$ cat src/rtl/control_unit.sv
// Multicycle control FSM for the 64-bit RISC-V datapath.
// Drives every load, write, mux-select and ULA-select of the PC, IR, register bank, A/B, ALUOut, MDR and memory.
//
// state     | meaning
// ----------+---------------------------------------------
// FETCH0    | memory read at PC
// FETCH1    | load instruction register
// DECODE    | branch target into ALUOut, dispatch on opcode
// EXEC_R    | A op B into ALUOut (add/sub)
// EXEC_I    | A + imm into ALUOut
// MEM_ADDR  | A + imm into ALUOut (effective address)
// LOAD_WAIT | memory read at ALUOut
// LOAD_MDR  | capture read data in MDR
// LOAD_WB   | MDR into register bank
// STORE     | memory write at ALUOut
// BRANCH    | compare A/B, load PC from ALUOut if taken
// WB_ALU    | ALUOut into register bank
// LUI_WB    | U-immediate into register bank
// PC_INC    | PC <= PC + 4
// HALT      | unsupported instruction, sticky until reset
module control_unit (
  input  logic       clock,
  input  logic       reset,
  input  logic [6:0] opcode,
  input  logic [2:0] funct3,
  input  logic       funct7_5,
  input  logic       igual,
  output logic       pc_write,
  output logic       pc_src,
  output logic       ir_load,
  output logic       reg_write,
  output logic [1:0] wb_sel,
  output logic       mem_wr,
  output logic       mem_addr_sel,
  output logic       mdr_load,
  output logic       alu_out_load,
  output logic [2:0] mux_a_sel,
  output logic [2:0] mux_b_sel,
  output logic [2:0] ula_sel,
  output logic       illegal,
  output logic [3:0] state
);

  typedef enum logic [3:0] {
    S_FETCH0    = 4'd0,
    S_FETCH1    = 4'd1,
    S_DECODE    = 4'd2,
    S_EXEC_R    = 4'd3,
    S_EXEC_I    = 4'd4,
    S_MEM_ADDR  = 4'd5,
    S_LOAD_WAIT = 4'd6,
    S_LOAD_MDR  = 4'd7,
    S_LOAD_WB   = 4'd8,
    S_STORE     = 4'd9,
    S_BRANCH    = 4'd10,
    S_WB_ALU    = 4'd11,
    S_LUI_WB    = 4'd12,
    S_PC_INC    = 4'd13,
    S_HALT      = 4'd15
  } state_t;

  localparam logic [6:0] OP_R      = 7'b0110011;
  localparam logic [6:0] OP_ADDI   = 7'b0010011;
  localparam logic [6:0] OP_LD     = 7'b0000011;
  localparam logic [6:0] OP_SD     = 7'b0100011;
  localparam logic [6:0] OP_BRANCH = 7'b1100011;
  localparam logic [6:0] OP_LUI    = 7'b0110111;

  localparam logic [2:0] ULA_ADD = 3'd1;
  localparam logic [2:0] ULA_SUB = 3'd2;

  state_t r_state;
  state_t w_next;
  logic   w_taken;
  logic   w_branch_ok;

  assign w_taken     = ((funct3 == 3'b000) && igual) || ((funct3 == 3'b001) && !igual);
  assign w_branch_ok = (funct3 == 3'b000) || (funct3 == 3'b001);
  assign state       = r_state;

  always_ff @(posedge clock or posedge reset) begin
    if (reset) r_state <= S_FETCH0;
    else       r_state <= w_next;
  end

  // FETCH0 drives nothing, so the async reset to FETCH0 also clears every output at once.
  always_comb begin
    w_next       = r_state;
    pc_write     = 1'b0;
    pc_src       = 1'b0;
    ir_load      = 1'b0;
    reg_write    = 1'b0;
    wb_sel       = 2'd0;
    mem_wr       = 1'b0;
    mem_addr_sel = 1'b0;
    mdr_load     = 1'b0;
    alu_out_load = 1'b0;
    mux_a_sel    = 3'd0;
    mux_b_sel    = 3'd0;
    ula_sel      = 3'd0;
    illegal      = 1'b0;

    unique case (r_state)
      S_FETCH0: w_next = S_FETCH1;
      S_FETCH1: begin
        ir_load = 1'b1;
        w_next  = S_DECODE;
      end
      S_DECODE: begin
        mux_b_sel    = 3'd3;
        ula_sel      = ULA_ADD;
        alu_out_load = 1'b1;
        case (opcode)
          OP_R:         w_next = S_EXEC_R;
          OP_ADDI:      w_next = S_EXEC_I;
          OP_LD, OP_SD: w_next = S_MEM_ADDR;
          OP_BRANCH:    w_next = w_branch_ok ? S_BRANCH : S_HALT;
          OP_LUI:       w_next = S_LUI_WB;
          default:      w_next = S_HALT;
        endcase
      end
      S_EXEC_R: begin
        mux_a_sel    = 3'd1;
        ula_sel      = funct7_5 ? ULA_SUB : ULA_ADD;
        alu_out_load = 1'b1;
        w_next       = S_WB_ALU;
      end
      S_EXEC_I: begin
        mux_a_sel    = 3'd1;
        mux_b_sel    = 3'd2;
        ula_sel      = ULA_ADD;
        alu_out_load = 1'b1;
        w_next       = S_WB_ALU;
      end
      S_MEM_ADDR: begin
        mux_a_sel    = 3'd1;
        mux_b_sel    = 3'd2;
        ula_sel      = ULA_ADD;
        alu_out_load = 1'b1;
        w_next       = (opcode == OP_LD) ? S_LOAD_WAIT : S_STORE;
      end
      S_LOAD_WAIT: begin
        mem_addr_sel = 1'b1;
        w_next       = S_LOAD_MDR;
      end
      S_LOAD_MDR: begin
        mem_addr_sel = 1'b1;
        mdr_load     = 1'b1;
        w_next       = S_LOAD_WB;
      end
      S_LOAD_WB: begin
        reg_write = 1'b1;
        wb_sel    = 2'd1;
        w_next    = S_PC_INC;
      end
      S_STORE: begin
        mem_addr_sel = 1'b1;
        mem_wr       = 1'b1;
        w_next       = S_PC_INC;
      end
      // pc_write follows igual combinationally here; every other output is state-decoded.
      S_BRANCH: begin
        mux_a_sel = 3'd1;
        ula_sel   = ULA_SUB;
        pc_src    = 1'b1;
        pc_write  = w_taken;
        w_next    = w_taken ? S_FETCH0 : S_PC_INC;
      end
      S_WB_ALU: begin
        reg_write = 1'b1;
        w_next    = S_PC_INC;
      end
      S_LUI_WB: begin
        reg_write = 1'b1;
        wb_sel    = 2'd2;
        w_next    = S_PC_INC;
      end
      S_PC_INC: begin
        mux_b_sel = 3'd1;
        ula_sel   = ULA_ADD;
        pc_write  = 1'b1;
        w_next    = S_FETCH0;
      end
      S_HALT: begin
        illegal = 1'b1;
        w_next  = S_HALT;
      end
      default: w_next = S_HALT;
    endcase
  end

endmodule

$ cat config.mk
export PLATFORM = ihp-sg13g2
export DESIGN_NAME = control_unit
export DESIGN_NICKNAME = d
export VERILOG_FILES = /design/src/rtl/control_unit.sv
export SDC_FILE = /design/constraint.sdc
export NUM_CORES = 1
export LEC_CHECK = 0
export BUFFER_PORTS_ARGS = -buffer_cell sg13g2_buf_2
export CELL_PAD_IN_SITES_DETAIL_PLACEMENT = 0
export CELL_PAD_IN_SITES_GLOBAL_PLACEMENT = 1
export CORE_AREA = 18 18 81 84
export DETAILED_ROUTE_END_ITERATION = 10
export DIE_AREA = 0 0 99 102
export PLACE_DENSITY_LB_ADDON = 0.1
export RECOVER_POWER = 50
export SYNTH_ARGS = -nofsm -noshare
export SYNTH_HDL_FRONTEND = slang
export SYNTH_SLANG_ARGS = --single-unit
$ cat constraint.sdc
create_clock -name clock -period 2 [get_ports clock]
set_input_delay 0.1 -clock clock [delete_from_list [all_inputs] [get_ports clock]]
set_output_delay 0.1 -clock clock [all_outputs]
set_load 0.05 [all_outputs]
==> impl_metrics.env, run 1 <==
export IMPL_cp_cell_sequence="buf_1 -> nor2_1 -> nand2_1 -> nand2b_1 -> a21oi_1 -> buf_2"
export IMPL_powerDensity_nw_per_um2=756
export IMPL_grt_pass1_vias=834
export IMPL_cts_resized_gates=0
export IMPL_gr_usage_all_layers_pct=4.84
export IMPL_nWellTaps=0
export IMPL_core_sq_um=4010
export IMPL_final_common_cell="buf_2"
export IMPL_drive_gt1_share_pct=23.0
export IMPL_rows=17
export IMPL_grt_ovfl_total=0
export IMPL_syn_area_sq_um=1130
export IMPL_status="completed"
export IMPL_h_tree_depth=1
export IMPL_finalHoldViolations=0
export IMPL_cp_max_fo=8
export IMPL_clk_latency_ns=0.14
export IMPL_cpPeakStageDelay_ns=0.21
export IMPL_grt_first_pass_wirelength_mm=5.41
export IMPL_rsz0062_at_grt="false"
export IMPL_root_buffer="buf_2"
export IMPL_dieHeight_um=102
export IMPL_final_nets=155
export IMPL_cts_tree="done"
export IMPL_post_cts_setup_buffer_count=0
export IMPL_clk_pin_slew_ns=0.03
export IMPL_numCtsBuffers=3
export IMPL_finClkSkew_ns=0.00225
export IMPL_worst_setup_path_start_kind="flip-flop"
export IMPL_yosysTopAreaCellShare_pct=17.4
export IMPL_dieArea_sq_um=10100
export IMPL_crit_required_ns=1.90
export IMPL_power_leakage_nw=162
export IMPL_syn_avg_cell_area_sq_um=11.1
export IMPL_ys_seq_area_share_pct=17.4
export IMPL_clock_path_buffers=2
export IMPL_synth_distinct_cells=26
export IMPL_path_delay_family="simple AND/OR/NAND/NOR gates"
export IMPL_cap_violations=0
export IMPL_start_util_pct=28.1
export IMPL_fp_dieW_um=99
export IMPL_drtIter0Drc=59
export IMPL_fmax_mhz=800
export IMPL_finalCritPeriodShare_pct=62.5
export IMPL_worstSetupPathType="reg -> out"
export IMPL_totalPowerFinal_mw=1.07
export IMPL_clkSinkCount=4
export IMPL_area_growth_pct=25.1
export IMPL_vias=792
export IMPL_largest_register_ffs=4
export IMPL_grt_max_degree=9
export IMPL_wl_mm=3.32
export IMPL_ir_worst_vdd_mv=6.31
export IMPL_setup_violations=0
export IMPL_synthFlopType="dfrbpq_1"
export IMPL_multi_input_area_sq_um=800
export IMPL_nFillCells=299
export IMPL_ios=38
export IMPL_worstSetupEndpointType="primary output"
export IMPL_drc=0
export IMPL_io_buffers=33
export IMPL_drtAntennaViolNets=0
export IMPL_hp_class="in -> async"
export IMPL_final_cell_count_no_fill=139
export IMPL_ys_ff_latch=4
export IMPL_worst_pin_slew_ns=0.316
export IMPL_finalWeightedCongestion=0.531
export IMPL_min_period_ns=1.25
export IMPL_wire_per_inst_um=23.9
export IMPL_cpMaxStageDelayCell="dfrbpq_1"
export IMPL_ys_warn_count=1
export IMPL_yosys_top_cells_area="dfrbpq_1, nand2_1, nor3_1"
export IMPL_path_buf_inv=2
export IMPL_relSlewSlack_pct=87.4
export IMPL_slew_viol_final=0
export IMPL_drv_fanout=0
export IMPL_via_per_inst=5.70
export IMPL_most_common_layout_cells="buf_2, buf_1, nand2_1, nor3_1"
export IMPL_crit_arrival_ns=1.15
export IMPL_seqCellArea_sq_um=196
export IMPL_synthCells=102
export IMPL_diodes=0
export IMPL_yosysTopAreaCell="dfrbpq_1"
export IMPL_placed_cells=136
export IMPL_setup_tns_ns=0
export IMPL_first_pass_iters=4
export IMPL_holdBufCountCts=0
export IMPL_antenna_found_initial=0
export IMPL_dpl_hpwl_mm=2.79
through the flow:
step	hold WS [ns]	setup slack [ns]	util [%]	instance area [sq um]
6_report	0.238	0.750	35.2	1410
3_5_place_dp	0.382	0.873	34.8	1400
5_1_grt	0.241	0.605	35.2	1410
3_3_place_gp	0.387	0.861	34.8	1400
2_1_floorplan	0.257	0.652	-	1150
4_1_cts	0.241	0.718	35.5	1420
layout make-up:
| class | instances | area share (%) |
|---|---|---|
| Multi-Input combinational cell | 84 | 56.7 |
| Timing Repair Buffer | 40 | 23.9 |
| Sequential cell | 4 | 13.9 |
| Inverter | 4 | 1.54 |
| Tie cell | 4 | 2.06 |
| Clock buffer | 3 | 1.93 |
worst paths after layout:
check / startpoint / to / cells after the start / slack (ns)
setup reg to reg: state[1] / state[0] / 6 / 0.90
hold reg to reg: state[1] / state[3] / 2 / 0.41
max in group asynchronous: reset / state[1] / 2 / 1.74
hold / removal: reset / state[2] / 2 / 0.24
min in group clock: opcode[6] / state[1] / 3 / 0.26
setup / recovery: state[0] / pc_write / 6 / 0.75
worst register-to-register path, stage by stage (launching register included):
cell	delay (ns)
dfrbpq_1	0.24
buf_1	0.19
buf_1	0.18
nor2b_1	0.14
o21ai_1	0.08
a21oi_2	0.09
o21ai_1	0.07
Yosys cell counts, types with 2 or more instances:
cell,number
nor2b_1,7
xnor2_1,2
a21o_1,4
o21ai_1,9
a21oi_1,9
nand2b_1,7
buf_4,3
nor2_1,9
nand2_1,13
buf_1,5
and2_1,3
a221oi_1,2
dfrbpq_1,4
inv_1,4
nor3_1,10
report_power, final:
part | switching (mW) | internal [mW] | total, mW
combinational | 0.585 | 0.235 | 0.820
sequential | 0.0323 | 0.166 | 0.199
clock | 0.0194 | 0.0292 | 0.0487
kinds of logic after synthesis:
| kind of cell | Yosys count | synth area share (%) |
|---|---|---|
| and+or+nand+nor | 55 | 42.9 |
| AOI/OAI and AO/OA | 26 | 23.8 |
| buffers and inverters | 13 | 11.1 |
| DFF | 4 | 17.4 |
| xor gates and xnor gates | 2 | 2.57 |
| muxes | 1 | 1.61 |
| other | 1 | 0.643 |
metal layers:
layer | wire length [um] | part of all wire (%) | vias to the layer above | track usage (%)
Metal3 | 1510 | 45 | 17 | 7.21
Metal2 | 1720 | 52 | 358 | 12.7
Metal5 | 0 | 0 | - | 0
Metal4 | 89 | 2.7 | 0 | 0
Metal1 | - | - | 417 | -
Note: power is estimated with default switching activity, not from simulation.
==> run 2: changes to the inputs <==
- CORE_AREA: 18 18 81 84 -> default
- CORE_UTILIZATION: default -> 29
- DIE_AREA: 0 0 99 102 -> default
- clock period: 2 -> 1.1 ns (I/O delays scaled with it)
==> run 2 against run 1 <==
  * Flip-flop and latch count unchanged
  * Setup slack got worse by 0.68 ns
  * Sequential power grew 95%
  * Routed wire length down 4.3%
  * Total power up 90%
  * Critical endpoint unchanged
  * Largest cell class unchanged
==> impl_metrics.env, run 2 (synthesis gave the netlist of run 1 again) <==
export IMPL_rows=16
export IMPL_hp_class="in -> async"
export IMPL_fmax_mhz=975
export IMPL_wl_metal4_um=13
export IMPL_core_sq_um=3740
export IMPL_totalPowerFinal_mw=2.02
export IMPL_clk_pin_slew_ns=0.03
export IMPL_crit_arrival_ns=0.97
export IMPL_crit_required_ns=1.04
export IMPL_p_int_mw=0.857
export IMPL_metal2Wirelength_mm=1.68
export IMPL_h_tree_depth=1
export IMPL_wire_per_inst_um=22.1
export IMPL_final_common_cell="buf_2"
export IMPL_pre_cts_slack_ns=0.0986
export IMPL_grt_pass1_vias=861
export IMPL_drive_gt1_share_pct=30.6
export IMPL_worst_pin_slew_ns=0.239
export IMPL_worstSetupPathType="reg -> out"
export IMPL_power_leakage_nw=141
export IMPL_slew_viol_final=0
export IMPL_grt_max_degree=9
export IMPL_nFillCells=281
export IMPL_drv_fanout=0
export IMPL_final_nets=160
export IMPL_vias=779
export IMPL_most_common_layout_cells="buf_2, buf_1, nand2_1"
export IMPL_seq_power_share_pct=19.2
export IMPL_finClkSkew_ns=0.00198
export IMPL_post_cts_setup_buffer_count=0
export IMPL_numCtsBuffers=3
export IMPL_fp_dieW_um=97.4
export IMPL_setup_ws_ns=0.0747
export IMPL_dpl_hpwl_mm=2.72
export IMPL_holdBufCountCts=0
export IMPL_largest_register_ffs=4
export IMPL_ios=38
export IMPL_gr_usage_all_layers_pct=4.80
export IMPL_area_growth_pct=32.6
export IMPL_io_buffers=33
export IMPL_via_per_inst=5.41
export IMPL_nWellTaps=0
export IMPL_status="completed"
export IMPL_cpMostUsedCell="buf_2"
export IMPL_cts_tree="done"
export IMPL_grt_first_pass_wirelength_mm=5.15
export IMPL_path_delay_family="buffers and inverters"
export IMPL_wl_mm=3.18
export IMPL_setup_violations=0
export IMPL_root_buffer="buf_2"
export IMPL_dieHeight_um=97.4
export IMPL_cp_cell_sequence="buf_2 -> and2_1 -> nand2b_1 -> a21oi_2 -> buf_2"
export IMPL_power_frac_comb_pct=76.5
export IMPL_rsz0062_at_grt="false"
export IMPL_start_util_pct=30.1
export IMPL_power_frac_clock_pct=4.3
export IMPL_final_area_sq_um=1500
export IMPL_power_switching_mw=1.17
export IMPL_drc=0
export IMPL_antenna_found_initial=0
export IMPL_clock_path_buffers=2
export IMPL_finalWeightedCongestion=0.515
export IMPL_finalCritPeriodShare_pct=93.2
export IMPL_cap_violations=0
export IMPL_finalHoldViolations=0
export IMPL_grt_ovfl_total=0
export IMPL_relSlewSlack_pct=90.5
export IMPL_diodes=0
export IMPL_worstSetupEndpointType="primary output"
export IMPL_fin_util_pct=40.0
export IMPL_worst_setup_path_start_kind="flip-flop"
export IMPL_cp_max_fo=8
export IMPL_ir_worst_vdd_mv=8.58
export IMPL_swShare_pct=57.7
export IMPL_clkSinkCount=4
export IMPL_drtIter0Drc=32
export IMPL_min_period_ns=1.03
export IMPL_clk_latency_ns=0.13
export IMPL_drtAntennaViolNets=0
export IMPL_path_buf_inv=2
export IMPL_cpPeakStageDelay_ns=0.23
export IMPL_post_dp_cell_area_sq_um=1460
export IMPL_dieArea_sq_um=9480
export IMPL_cpMaxStageDelayCell="dfrbpq_2"
export IMPL_metal3_length_mm=1.48
export IMPL_setup_tns_ns=0
export IMPL_first_pass_iters=6
export IMPL_powerDensity_nw_per_um2=1350
run 2: through the flow:
stage,std cells,hold WS [ns]
floorplan,105,0.212
global placement,141,0.330
detailed placement,141,0.330
CTS,144,0.192
global route,144,0.192
finish,144,0.191
run 2: what timing repair did:
item	in CTS	in global routing
resized for setup	1	9
pin swaps	0	0
endpoints found under the setup margin	1	8
run 2: worst paths after layout:
check	slack, ns	from	cells after the start	to
worst min register to register	0.41	state[0]	2	state[2]
worst min-delay path	0.19	reset	2	state[0]
worst max register to register	0.15	state[0]	5	state[0]
max in group asynchronous	0.89	reset	2	state[3]
worst max-delay path	0.07	state[0]	5	pc_write
min in group clock	0.21	opcode[6]	3	state[1]
run 2: worst reg2reg max path, stage by stage, from the launching register on:
cell and delay (ns):
dfrbpq_2 0.23, buf_2 0.12, and2_1 0.15, a221oi_1 0.09, a21oi_1 0.15, o21ai_1 0.08
run 2: per-layer routing:
| metal | part of all wire (%) | vias to the layer above | global-route usage (%) |
|---|---|---|---|
| Metal1 | - | 426 | - |
| Metal2 | 53 | 351 | 12.7 |
| Metal3 | 47 | 2 | 7.26 |
| Metal4 | 0.41 | 0 | 0 |
| Metal5 | 0 | - | 0 |
run 2: cell type report:
class | count | area (sq um) | area share (%)
clock buffer | 3 | 27.2 | 1.82
inverter | 4 | 23.6 | 1.58
multi-input combinational | 84 | 818 | 54.7
sequential | 4 | 200 | 13.3
tie | 4 | 29.0 | 1.94
timing repair buffer | 45 | 399 | 26.7
run 2: power by group through the flow:
stage	logic [mW]	clock network [mW]	registers, mW
finish	1.55	0.0866	0.389
global route	1.67	0.0988	0.402
floorplan	1.08	0	0.460
global placement	1.56	0	0.374
CTS	1.55	0.0873	0.377
detailed placement	1.55	0	0.378
==> run 3: changes to the inputs <==
- ABC_AREA: default -> 1
- CORE_UTILIZATION: 29 -> 28
==> run 3 against run 2 <==
  * Clock power decreased by 2.7%
  * Routed wire length decreased by 14%
  * Setup slack improved by 0.022 ns
  * Sequential power decreased by 54%
  * First-iteration DRC count increased by 22%
  * Critical endpoint is now ula_sel[0]
  * Largest power group is now sequential cells
  * Highest routed layer unchanged
==> impl_metrics.env, run 3 <==
export IMPL_first_pass_iters=4
export IMPL_yosysMostFrequentCell="nand2_1"
export IMPL_ys_ff_latch=4
export IMPL_setup_ws_ns=0.0970
export IMPL_yosys_top_cells_area="dfrbpq_1, nand2_1, nor2_2"
export IMPL_via_per_inst=4.56
export IMPL_dieArea_sq_um=9510
export IMPL_powerDensity_nw_per_um2=223
export IMPL_cpMostUsedCell="nor2_1"
export IMPL_grt_ovfl_total=0
export IMPL_min_period_ns=1.00
export IMPL_holdBufCountCts=0
export IMPL_nFillCells=291
export IMPL_hp_class="in -> async"
export IMPL_grt_pass1_vias=718
export IMPL_worst_setup_path_start_kind="flip-flop"
export IMPL_grt_max_degree=7
export IMPL_nWellTaps=0
export IMPL_finalCritPeriodShare_pct=91.2
export IMPL_cp_cell_sequence="inv_4 -> nor2_1 -> inv_4 -> nor2_1 -> nor2_1 -> nand3_1 -> buf_2"
export IMPL_slew_viol_final=0
export IMPL_r2r_slack_ns=0.18
export IMPL_fin_util_pct=37.5
export IMPL_drv_fanout=0
export IMPL_pre_cts_slack_ns=0.207
export IMPL_ir_worst_vdd_mv=1.92
export IMPL_clk_latency_ns=0.13
export IMPL_core_sq_um=3740
export IMPL_whs_ns=0.185
export IMPL_ios=38
export IMPL_most_common_layout_cells="buf_2, nand2_1, nor2_1, inv_1, nor2_2"
export IMPL_cpPeakStageDelay_ns=0.21
export IMPL_drc=0
export IMPL_vias=671
export IMPL_rsz0062_at_grt="false"
export IMPL_crit_arrival_ns=0.95
export IMPL_rows=16
export IMPL_largest_register_ffs=4
export IMPL_fp_dieW_um=97.5
export IMPL_cp_max_fo=4
export IMPL_drtAntennaViolNets=0
export IMPL_path_buf_inv=3
export IMPL_multi_input_area_sq_um=719
export IMPL_cpMaxStageDelayCell="dfrbpq_2"
export IMPL_dieHeight_um=97.5
export IMPL_wl_mm=2.72
export IMPL_setup_violations=0
export IMPL_final_cell_count_no_fill=147
export IMPL_drtIter0Drc=39
export IMPL_yosysTopAreaCell="dfrbpq_1"
export IMPL_wire_per_inst_um=18.5
export IMPL_finClkSkew_ns=0.000277
export IMPL_placed_cells=144
export IMPL_path_delay_family="simple AND/OR/NAND/NOR gates"
export IMPL_synthCells=112
export IMPL_finalHoldViolations=0
export IMPL_clock_path_buffers=2
export IMPL_diodes=0
export IMPL_worstSetupEndpointType="primary output"
export IMPL_synthFlopType="dfrbpq_1"
export IMPL_numCtsBuffers=3
export IMPL_finalWeightedCongestion=0.478
export IMPL_syn_area_sq_um=1090
export IMPL_h_tree_depth=1
export IMPL_start_util_pct=29.2
export IMPL_synth_distinct_cells=22
export IMPL_seqCellArea_sq_um=203
export IMPL_power_leakage_nw=145
export IMPL_worst_pin_slew_ns=0.232
export IMPL_syn_avg_cell_area_sq_um=9.77
export IMPL_drive_gt1_share_pct=40.1
export IMPL_area_growth_pct=28.5
export IMPL_antenna_found_initial=0
export IMPL_ys_seq_area_share_pct=17.9
export IMPL_final_nets=163
export IMPL_dpl_hpwl_mm=2.47
export IMPL_clk_pin_slew_ns=0.03
export IMPL_io_buffers=33
export IMPL_cap_violations=0
export IMPL_root_buffer="buf_2"
export IMPL_final_common_cell="buf_2"
export IMPL_crit_required_ns=1.04
export IMPL_ys_warn_count=1
export IMPL_cts_tree="done"
export IMPL_worstSetupPathType="reg -> out"
export IMPL_status="completed"
export IMPL_clkSinkCount=4
export IMPL_relSlewSlack_pct=90.7
export IMPL_synthTopCellsByCount="nand2_1, nor2_1, inv_1, nor2_2"
export IMPL_grt_first_pass_wirelength_mm=4.38
export IMPL_fmax_mhz=997
export IMPL_gr_usage_all_layers_pct=4.15
export IMPL_yosysTopAreaCellShare_pct=17.9
[run 3: stage by stage]
stage / cell area (sq um) / setup TNS, ns / power [mW]
after detailed placement: 1400 / 0 / 0.230
after global routing: 1410 / 0 / 0.329
after CTS: 1420 / 0 / 0.315
final: 1410 / 0 / 0.314
after floorplan: 1130 / -0.327 / 0.212
after global placement: 1400 / 0 / 0.229
[run 3: metal layers]
layer	GRT usage [%]	vias up	routed length, um
Metal3	5.54	6	1030
Metal2	11.9	262	1660
Metal5	0	-	0
Metal1	-	403	-
Metal4	0	0	24
[run 3: report_power, final]
group          internal [mW]  total, mW  switching [mW]
logic                 0.0194     0.0524          0.0329
clock network         0.0530     0.0843          0.0312
registers              0.177      0.177               0
[run 3: cell type report]
| type | count | area share, % |
|---|---|---|
| clock buffer | 3 | 1.94 |
| inverter | 22 | 10.3 |
| multi-input combinational | 81 | 51.1 |
| sequential | 4 | 14.5 |
| tie | 4 | 2.06 |
| timing repair buffer | 33 | 20.1 |
[run 3: repair_timing]
item	CTS	global route
setup buffers	0	0
setup endpoints to repair	0	3
gates resized for setup	0	1
hold endpoints to repair	0	0
[run 3: path summary, 6_finish.rpt]
check,from,endpoint,cells past startpoint
setup / recovery,state[2],ula_sel[0],7
min in group clock,opcode[2],state[3],5
hold / removal,reset,state[1],2
max in group asynchronous,reset,state[3],2
hold reg to reg,state[0],state[1],4
setup reg to reg,state[2],state[2],8
[run 3: cell families after synthesis]
logic type	after synthesis	share of synthesized area [%]
other cells	1	0.663
buf+inv	26	15.8
flops	4	17.9
simple gates	69	55.1
compound gates	12	10.6
